`config.mk`:
```
export PLATFORM = asap7
export DESIGN_NAME = uart_tx_arbiter
export DESIGN_NICKNAME = d
export VERILOG_FILES = /design/src/rtl/uart_tx_arbiter.sv
export SDC_FILE = /design/constraint.sdc
export NUM_CORES = 1
export LEC_CHECK = 0
export ABC_AREA = 1
export BUFFER_PORTS_ARGS = -buffer_cell BUFx4_ASAP7_75t_R
export CORE_ASPECT_RATIO = 1.5
export CORE_UTILIZATION = 30
export CORNER = TC
export CTS_CLUSTER_DIAMETER = 10
export DETAILED_ROUTE_END_ITERATION = 10
export GPL_TIMING_DRIVEN = 0
export PLACE_DENSITY = 0.53
export SETUP_SLACK_MARGIN = 30.0
export SYNTH_ARGS = -nofsm -noshare
export SYNTH_HDL_FRONTEND = slang
export SYNTH_SLANG_ARGS = --single-unit
```
`constraint.sdc`:
```
# times in ps, capacitances in fF
create_clock -name apb_clk_in -period 340 [get_ports apb_clk_in]
set_clock_uncertainty 5 [all_clocks]
set_input_delay 34 -clock apb_clk_in [delete_from_list [all_inputs] [get_ports apb_clk_in]]
set_output_delay 34 -clock apb_clk_in [all_outputs]
set_load 5 [all_outputs]
```
`src/rtl/uart_tx_arbiter.sv`:
```
// uart_tx_arbiter: round-robin arbiter sharing one UART TX byte path through a one-entry output register.
// Define UART_ARB_TIMEOUT_EN to compile in forced release of a grant stalled for TIMEOUT_CYCLE cycles.
module uart_tx_arbiter #(
    parameter int NUM_REQ       = 4,
    parameter int DATA_WIDTH    = 8,
    parameter int TIMEOUT_CYCLE = 6
) (
    input  logic                          apb_clk_in,
    input  logic                          apb_rstn_in,
    input  logic [NUM_REQ-1:0]            req_valid_in,
    input  logic [NUM_REQ*DATA_WIDTH-1:0] req_data_in,
    input  logic [NUM_REQ-1:0]            req_last_in,
    output logic [NUM_REQ-1:0]            req_ready_out,
    output logic [NUM_REQ-1:0]            grant_out,
    output logic                          tx_valid_out,
    output logic [DATA_WIDTH-1:0]         tx_data_out,
    input  logic                          tx_ready_in,
    output logic                          busy_out,
    output logic                          timeout_pulse_out
);
    localparam int IW = $clog2(NUM_REQ);
    typedef enum logic {IDLE, LOCKED} state_t;
    state_t state, state_nx;
    logic [IW-1:0] owner, ptr, pick, idx, owner_inc;
    logic can_load, xfer, rel_last, rel_to, rel;

    assign can_load  = !tx_valid_out || tx_ready_in;
    assign xfer      = (state == LOCKED) && req_valid_in[owner] && can_load;
    assign rel_last  = xfer && req_last_in[owner];
    assign rel       = rel_last || rel_to;
    assign owner_inc = (owner == IW'(NUM_REQ - 1)) ? '0 : owner + IW'(1);
    assign busy_out  = (state == LOCKED) || tx_valid_out;

    // Scan downward so the lowest rotated offset from ptr wins.
    always_comb begin
        pick = ptr;
        idx  = '0;
        for (int k = NUM_REQ - 1; k >= 0; k--) begin
            idx = IW'((int'(ptr) + k) % NUM_REQ);
            if (req_valid_in[idx]) pick = idx;
        end
    end

    always_comb begin
        grant_out            = '0;
        req_ready_out        = '0;
        grant_out[owner]     = state == LOCKED;
        req_ready_out[owner] = (state == LOCKED) && can_load;
    end

    always_comb begin
        state_nx = state;
        state_nx = (state == IDLE) ? (|req_valid_in ? LOCKED : IDLE) : (rel ? IDLE : LOCKED);
    end

    always_ff @(posedge apb_clk_in or negedge apb_rstn_in) begin
        if (!apb_rstn_in) state <= IDLE;
        else              state <= state_nx;
    end

    always_ff @(posedge apb_clk_in or negedge apb_rstn_in) begin
        if (!apb_rstn_in) begin
            owner        <= '0;
            ptr          <= '0;
            tx_valid_out <= 1'b0;
            tx_data_out  <= '0;
        end else begin
            if (state == IDLE && |req_valid_in) owner <= pick;
            if (rel) ptr <= owner_inc;
            if (xfer) begin
                tx_valid_out <= 1'b1;
                tx_data_out  <= DATA_WIDTH'(req_data_in >> (owner * DATA_WIDTH));
            end else if (tx_ready_in) begin
                tx_valid_out <= 1'b0;
            end
        end
    end

`ifdef UART_ARB_TIMEOUT_EN
    localparam int CW = $clog2(TIMEOUT_CYCLE + 1);
    logic [CW-1:0] stall;

    // Fires on the TIMEOUT_CYCLE-th consecutive idle cycle of the owner.
    assign rel_to = (state == LOCKED) && !req_valid_in[owner] && (stall == CW'(TIMEOUT_CYCLE - 1));

    always_ff @(posedge apb_clk_in or negedge apb_rstn_in) begin
        if (!apb_rstn_in) begin
            stall             <= '0;
            timeout_pulse_out <= 1'b0;
        end else begin
            stall             <= (state == LOCKED && !req_valid_in[owner] && !rel_to) ? stall + CW'(1) : '0;
            timeout_pulse_out <= rel_to && !rel_last;
        end
    end
`else
    logic unused_timeout;
    assign rel_to            = 1'b0;
    assign timeout_pulse_out = 1'b0;
    assign unused_timeout    = |TIMEOUT_CYCLE;
`endif
endmodule
```
## Word level (Yosys, flattened, before mapping)

Index checks and enable logic that the tools add are counted.

| cells by class | value |
|---|---|
| reductions and logical operators | 11 |
| multiplexer cells | 24 |
| equal/unequal tests | 1 |
| add/subtract/negate cells | 4 |
| magnitude comparators | 6 |
| shifts and indexed selects | 1 |
| bitwise logic cells | 3 |

Operators with widths:

| cell | number |
|---|---|
| $shr 32x5->8 | 1 |
| $lt 2x3->1 const B | 5 |
| $bmux 1 s2 | 6 |
| $mux 1 | 12 |
| $mux 2 | 5 |
| $and 4x4->4 | 2 |
| $logic_and 1x1->1 | 6 |
| $add 2x1->2 const B | 2 |
| $add 2x2->2 const B | 2 |
| $reduce_or 4->1 | 1 |
| $demux 1 s2 | 1 |
| $eq 2x2->1 const B | 1 |
| $ge 2x1->1 const B | 1 |
| $logic_or 1x1->1 | 2 |
| $reduce_bool 2->1 | 1 |
| $logic_not 1->1 | 1 |
| $not 1->1 | 1 |

| storage, ports and cells | value |
|---|---|
| register bits | 14 |
| input port bits | 43 |
| output and inout port bits | 19 |
| word-level logic and storage cells | 55 |

## Depth between registers and ports, before layout

Gate-level depths: netlist of the first run.

| logic depth | value |
|---|---|
| depth after elaboration | 7 |
| depth in mapped cells | 10 |
| depth with buffers taken out | 9 |

## Least setup slack after synthesis of the first run

No wires, ideal clock.

| timing | value |
|---|---|
| path type | reg-to-reg |
| from | register owner[0] |
| to | register tx_data_out[1] |
| period minus slack after synthesis | 273.0 ps |
| buffers on the path | 1 |
| cell stages (with the launch flop) | 9 |
| arrival | 241.1 ps |
| library setup time | 26.9 ps |
| required time | 308.1 ps |
| path slack | 67.0 ps |
| path through | DFFASRHQNx1 INVx4 AND3x1 AO21x2 NOR2x2 NOR2x2 BUFx12f OAI21x1 OAI21x1 |

| between the ends | value |
|---|---|
| cells in the longest elaborated chain, start to end | 4 |
| elaborated cells on any way between the ends | 5 |
| classes of those cells | shift: 1; mux: 2; reduce/logical: 2 |

RTL lines:

| element | line | RTL |
|---|---|---|
| from (decl) | 24 | `logic [IW-1:0] owner, ptr, pick, idx, owner_inc;` |
| from (signal assigned) | 68 | `if (state == IDLE && \|req_valid_in) owner <= pick;` |
| branches (longest 4 deep; another with $shr 32x5->8) | n/a |  |
| to (signal assigned) | 72 | `tx_data_out <= DATA_WIDTH'(req_data_in >> (owner * DATA_WIDTH));` |
| to (decl) | 16 | `output logic [DATA_WIDTH-1:0] tx_data_out,` |

Parallel ways; which one is timed is not known. The select of a mux whose other input is x is not followed.
A chain may end at the register's enable or synchronous reset.

## Worst setup path after layout of the first run

| timing | value |
|---|---|
| from | register owner[0] |
| to | output req_ready_out[1] |

| between the ends | value |
|---|---|
| cells in the longest elaborated chain, start to end | 5 |
| elaborated cells on any way between the ends | 6 |
| classes of those cells | order compare: 2; mux: 2; bitwise: 1; reduce/logical: 1 |

RTL lines:

| element | line | RTL |
|---|---|---|
| $lt 2x3->1 (implied by the code) or $ge 2x1->1 (tied branches) | 48 | `req_ready_out[owner] = (state == LOCKED) && can_load;` |
| $logic_and 1x1->1 | 48 |  |
| $mux 1 (implied by the code) | 48 |  |
| $demux 1 s2 * | 48 |  |
| $and 4x4->4 (no source line) * | n/a |  |
| to (decl) | 13 | `output logic [NUM_REQ-1:0] req_ready_out,` |

Mark *: on every way between the ends. The rest lies on a longest branch, timed or not.

==> results of run 1 <==
[worst max-delay path, delay by kind of cell (launching register included)]
family	cells	cell delay, ps
flip-flops	1	83
AO/OA/AOI/OAI	1	23
buffers and inverters	3	79
AND/OR/NAND/NOR	1	31
[power breakdown]
part | switching, mW | internal (mW) | total [mW]
Sequential | 0.0185 | 0.0814 | 0.0999
Clock | 0.0151 | 0.00917 | 0.0243
Combinational | 0.263 | 0.206 | 0.468
[final cells by class]
class                   instances  area, µm²  share of cell area
inverters                      25       1.22              0.0420
multi-input cells             116       12.1               0.415
flip-flops and latches         14       5.31               0.182
plain buffers                   9       1.12              0.0385
well taps                      72       2.10              0.0719
tie cells                      15      0.656              0.0225
clock buffers                   3      0.219             0.00749
repair buffers                 64       6.44               0.221
[stage by stage]
stage                      util  area, µm²
after global placement    0.447       28.6
final                     0.456       29.2
after CTS                 0.454       29.1
after global routing      0.456       29.2
after detailed placement  0.447       28.6
after floorplan               -       20.4
[worst max path at each step]
stage                     startpoint          endpoint  slack, ps
after floorplan             owner[0]    tx_data_out[1]         67
after global placement      owner[0]    tx_data_out[3]         45
after detailed placement    owner[0]    tx_data_out[1]         44
after CTS                   owner[0]  req_ready_out[1]         35
after global routing        owner[0]  req_ready_out[3]         31
final                       owner[0]  req_ready_out[1]         41
[placed cells by master, fill, tap and decap left out, drive strengths merged, types with 5 or more instances in the layout]
master,netlist,final
AOI21,5,5
AND3,8,8
AO21,22,22
NAND2,12,12
AO22,10,10
DFFASRHQN,14,14
OAI21,19,19
INV,25,25
BUF,9,76
NOR2,21,21
AND2,10,10
TIEHI,1,14
[cell families after synthesis]
| logic type | after synthesis |
|---|---|
| AND/OR/NAND/NOR | 54 |
| XOR/XNOR | 2 |
| AO/OA/AOI/OAI | 60 |
| buffers and inverters | 34 |
| flip-flops | 14 |
| other | 2 |
[flip-flops by register name, indices dropped and copies added (netlist names)]
name and flops:
owner 2, state 1, ptr 2, tx_data_out 8, tx_valid_out 1
[metal layers]
metal | global-route usage | up-vias | wire length (µm)
M1 | - | 690 | -
M2 | 0.141 | 889 | 204
M3 | 0.136 | 95 | 245
M4 | 0.00942 | 27 | 33
M5 | 0.0228 | 0 | 24
M6 | 0 | 0 | 0
M7 | 0 | - | 0
[repair_timing]
item,CTS,global route
gates resized for setup,1,1
hold endpoints to repair,14,1
setup buffers,2,0
hold buffers,1,1
setup endpoints to repair,3,1
==> summary.md, run 1 <==
| Metric | Value |
|---|---|
| Status | `finished, final reports clean` |
| Least-Margin Pin Slew | `69.4 ps` |
| R2r setup slk | `50 ps` |
| Filler cell count in the final layout | `390` |
| CTS sink count | `14` |
| CTS buffer count | `3` |
| Slew Limit Fails | `0` |
| Worst Setup Start Kind | `flop` |
| Synth cell types | `30` |
| H-tree levels | `1` |
| PnR worst setup slack | `41.0 ps` |
| Main area contributors after synthesis | `DFFASRHQNx1 (27%), OAI21x1 (11%), AO21x1 (8.4%), NOR2x1 (7.5%), AO22x1 (5.3%)` |
| Worst-skew pair later-pin latency | `42 ps` |
| Die area | `103 µm²` |
| Pre-CTS setup slack | `43.9 ps` |
| Largest family of logic cells by synthesized area | `compound AO/OA/AOI/OAI gates` |
| Syn-to-layout area delta | `47.3%` |
| Final hold vios | `0` |
| Fin nets | `291` |
| Max_cap viols | `0` |
| Ys Warns | `1` |
| Post-synthesis simple-gate area fraction | `0.260` |
| Critical path's slowest cell | `DFFASRHQNx1` |
| Avg Vias per Cell | `5.35` |
| CORE AREA | `64.0 µm²` |
| Number of port buffers | `60` |
| Placer Congestion | `0.516` |
| R2R depth | `8` |
| Largest net degree at the start of global routing | `15` |
| VDD IR max | `3.16 mV` |
| Peak Freq | `3.34 GHz` |
| Synth top cells by count | `INVx1 (21), AO21x1 (19), OAI21x1 (19)` |
| Vias in the first global route | `1,721` |
| Adder-cell share of the synthesized area | `0` |
| Pleak | `22.5 nW` |
| Setup TNS | `0 ps` |
| Clock transition at path regs | `24 ps` |
| Compound-gate portion of the synthesized area | `0.335` |
| Max_slew headroom | `0.783` |
| Crit. End Element | `output port` |
| Worst EP required | `301 ps` |
| Total power | `0.592 mW` |
| CP arrival | `260 ps` |
| Crit-path max FO | `10` |
| RSZ-0062 raised after global routing | `false` |
| Final Cycle Share | `0.880` |
| DR iter-0 viols | `29` |
| Power per cell area | `20,300 nW/µm²` |
| Post-route DRC | `0` |
| Most frequent cell after synthesis | `INVx1` |
| Mean Syn Cell Area | `0.119 µm²` |
| Final cell count without fillers | `318` |
| Cells after DPL | `311` |
| Mapped Cells | `166` |
| DP HPWL | `423 µm` |
| Sequential fraction of the synthesis area | `0.268` |
| CP max stage delay | `83 ps` |
| Crit Path Category | `flop to output port` |
| Reg2Reg Launch Point | `owner[0]` |
| Primary FF master, synth | `DFFASRHQNx1` |
| Final Setup Violations | `0` |
| Fin crit period | `299 ps` |
| Synthesized area | `19.8 µm²` |
| Die Span X | `8.64 µm` |
| Starting density of the core | `0.309` |
| Post-synthesis xor/xnor area fraction | `0.0162` |
| GR Overflow Total | `0` |
| R2R Path End | `tx_data_out[1]` |
| CTS max path bufs | `2` |
| HP Class | `primary input to async pin` |
| Top cell type's share of synthesized area | `0.268` |
| IO Pins | `62` |
| Die H | `12.0 µm` |
| Hold Slack | `15.7 ps` |
| Routed wire length | `508 µm` |
| Drt wl/cell | `1.60 µm` |
| Fraction of layout instances using a drive strength above 1 | `0.419` |
| Ys async rst share | `1.00` |
| # diodes | `0` |
| Area leader, netlist | `DFFASRHQNx1` |
| First-pass GRT wire length | `832 µm` |
| Std-Cell Rows | `36` |
| TritonRoute pass-1 iters | `2` |
| CP Cell Sequence | `INVx4, BUFx4f, AND3x1, OA21x2, BUFx4` |
| CTS tree | `built` |
| Post-DRT Antenna Nets | `0` |
| GRT Overall Usage | `0.0640` |
| Synth Register Bits | `14` |
| Vias | `1,701` |
| Clk Tree Root Cell | `BUFx2` |
Power figures use the tool's default switching activity.
==> inputs of run 2 (changes only) <==
--- a/config.mk
+++ b/config.mk
@@ -13,8 +13,8 @@
 export CTS_CLUSTER_DIAMETER = 10
 export DETAILED_ROUTE_END_ITERATION = 10
 export GPL_TIMING_DRIVEN = 0
-export PLACE_DENSITY = 0.53
 export SETUP_SLACK_MARGIN = 30.0
+export SLEW_MARGIN = 20
 export SYNTH_ARGS = -nofsm -noshare
 export SYNTH_HDL_FRONTEND = slang
 export SYNTH_SLANG_ARGS = --single-unit
==> summary.md, run 2 (synthesis gave the netlist of run 1 again) <==
| Metric | Value |
|---|---|
| Status | `finished, final reports clean` |
| Final Cycle Share | `0.872 (-0.00764)` |
| Crit-path max FO | `10 (unchanged)` |
| TritonRoute pass-1 iters | `2 (unchanged)` |
| M3 wire length | `234 µm (-4.5%)` |
| Power per cell area | `20,200 nW/µm² (-0.46%)` |
| HP Class | `primary input to async pin` |
| Avg Vias per Cell | `5.34 (-0.22%)` |
| Clock transition at path regs | `24 ps (about the same)` |
| Post-DRT Antenna Nets | `0 (unchanged)` |
| GR Overflow Total | `0 (unchanged)` |
| M2 Usage GRT | `0.124 (-0.0171)` |
| Fin nets | `290 (-0.34%)` |
| Final hold vios | `0 (unchanged)` |
| Std-Cell Rows | `36 (unchanged)` |
| Setup TNS | `0 ps (unchanged)` |
| Least-Margin Pin Slew | `69.7 ps (+0.294 ps)` |
| Design area | `29.1 µm² (-0.30%)` |
| Die area | `103 µm² (unchanged)` |
| Syn-to-layout area delta | `46.9%` |
| Filler cell count in the final layout | `385 (-1.3%)` |
| CTS max path bufs | `2 (unchanged)` |
| CP arrival | `257 ps (-3 ps)` |
| Drt wl/cell | `1.55 µm (-3.2%)` |
| CP Launch Point | `owner[0]` |
| Commonest non-fill, non-tap cell in the layout | `BUFx4` |
| Post-route DRC | `0 (unchanged)` |
| RSZ-0062 raised after global routing | `false` |
| Worst-skew pair later-pin latency | `42 ps (about the same)` |
| CTS tree | `built` |
| IO Pins | `62 (unchanged)` |
| Vias | `1,692 (-0.53%)` |
| Crit path buf inv count | `3 (unchanged)` |
| Reg2Reg Launch Point | `owner[0]` |
| Global Route M4 Usage | `0.0169 (+0.00746)` |
| Seq. cell area | `5.31 µm² (unchanged)` |
| Vias in the first global route | `1,703 (-1.0%)` |
| M3 Use GR | `0.126 (-0.00992)` |
| Die Span X | `8.64 µm (unchanged)` |
| DR iter-0 viols | `5 (-83%)` |
| GRT Overall Usage | `0.0605 (-0.00347)` |
| H-tree levels | `1 (unchanged)` |
| CORE AREA | `64.0 µm² (unchanged)` |
| Starting density of the core | `0.309 (unchanged)` |
| Crit Path Category | `flop to output port` |
| Multi-input gate area | `12.1 µm² (unchanged)` |
| Final Setup Violations | `0 (unchanged)` |
| CTS sink count | `14 (unchanged)` |
| Worst Setup Start Kind | `flop` |
| Routed wire length | `490 µm (-3.5%)` |
| Largest regs | `tx_data_out x8, owner x2, ptr x2` |
| Top reg by flops | `tx_data_out` |
| Slew Limit Fails | `0 (unchanged)` |
| Placer Congestion | `0.520 (+0.74%)` |
| Largest net degree at the start of global routing | `15 (unchanged)` |
| Number of port buffers | `60 (unchanged)` |
| First-pass GRT wire length | `778 µm (-6.5%)` |
| # diodes | `0 (unchanged)` |
| Die H | `12.0 µm (unchanged)` |
| Worst EP required | `301 ps (about the same)` |
| Hold Slack | `16.2 ps (+0.561 ps)` |
| Cell family with most CP delay | `flip-flops` |
| Fin crit period | `296 ps (-2.60 ps)` |
| Busiest layer in global routing | `M3` |
| Max reg flops | `8 (unchanged)` |
| CP max stage delay | `82 ps (about the same)` |
| Clk Tree Root Cell | `BUFx2` |
| Crit. End Element | `output port` |
| Fraction of layout instances using a drive strength above 1 | `0.416 (-0.00237)` |
| VDD IR max | `3.22 mV (+2.1%)` |
| Most frequent cells in the layout | `BUFx4 (60), INVx1 (21), AO21x1 (19), OAI21x1 (19), NOR2x1 (17)` |
| Max_slew headroom | `0.782 (-0.000918)` |
| Peak Freq | `3.37 GHz (+0.88%)` |
| DR WL M4 | `29 µm (-12%)` |
| Pleak | `22.4 nW (-0.54%)` |
| Dpl cell area | `28.6 µm² (unchanged)` |
| M2 wire length | `194 µm (-4.9%)` |
| CTS buffer count | `3 (unchanged)` |
| Max_cap viols | `0 (unchanged)` |
| DP HPWL | `408 µm (-3.5%)` |
| Critical path's slowest cell | `DFFASRHQNx1` |
| CP Cell Sequence | `INVx4, BUFx4f, AND3x1, OA21x2, BUFx4` |
==> run 2: cell types whose count changed in the layout (fill, tap and decap cells not counted), sizes merged <==
cell  delta
BUF      -1
==> run 2: what timing repair did <==
action,in CTS,in global routing
hold buffers,1,1
setup buffers,1,0
gates resized for setup,1,1
endpoints found under the hold margin,14,1
pin swaps,0,0
setup endpoints to repair,2,1
==> run 2: worst register-to-register path: stages, from the launching register on <==
cell         delay, ps
DFFASRHQNx1         80
BUFx3               33
AND2x4              26
AO21x2              27
NOR2x2              12
NOR2x2              33
BUFx12f             32
OAI21x1             17
OAI21x1              9
==> run 2: worst paths after layout <==
path	to	slack [ps]	cells past startpoint
max reg2reg	tx_data_out[7]	50	8
max	req_ready_out[1]	44	5
min reg2reg	tx_data_out[3]	50	1
min in group apb_clk_in	tx_valid_out	21	3
min	tx_data_out[2]	16	3
max in group asynchronous	ptr[0]	296	3
==> run 2: routing by layer <==
layer,vias to the layer above,share of wire
M7,-,0
M6,0,0
M5,0,0.063
M4,32,0.059
M3,84,0.48
M2,888,0.40
M1,688,-
==> run 2: area by class of cell <==
class                   count  area share
repair buffers             63       0.218
multi-input cells         116       0.416
tie cells                  15      0.0225
flip-flops and latches     14       0.182
well taps                  72      0.0721
clock buffers               3     0.00752
inverters                  25      0.0421
plain buffers               9      0.0386
==> run 2: stage by stage <==
step	total power, mW	utilization	instances	setup slack, ps
6_report	0.588	0.454	317	43.6
5_1_grt	0.616	0.454	317	32.5
4_1_cts	0.594	0.453	316	36.9
3_5_place_dp	0.566	0.447	311	45.3
3_3_place_gp	0.565	0.447	311	45.2
2_1_floorplan	0.470	-	179	67.0
==> run 2: power breakdown <==
group          total, mW  internal (mW)  switching, mW
Clock             0.0241        0.00916         0.0149
Sequential        0.0996         0.0814         0.0182
Combinational      0.464          0.204          0.260
Total              0.588          0.295          0.293
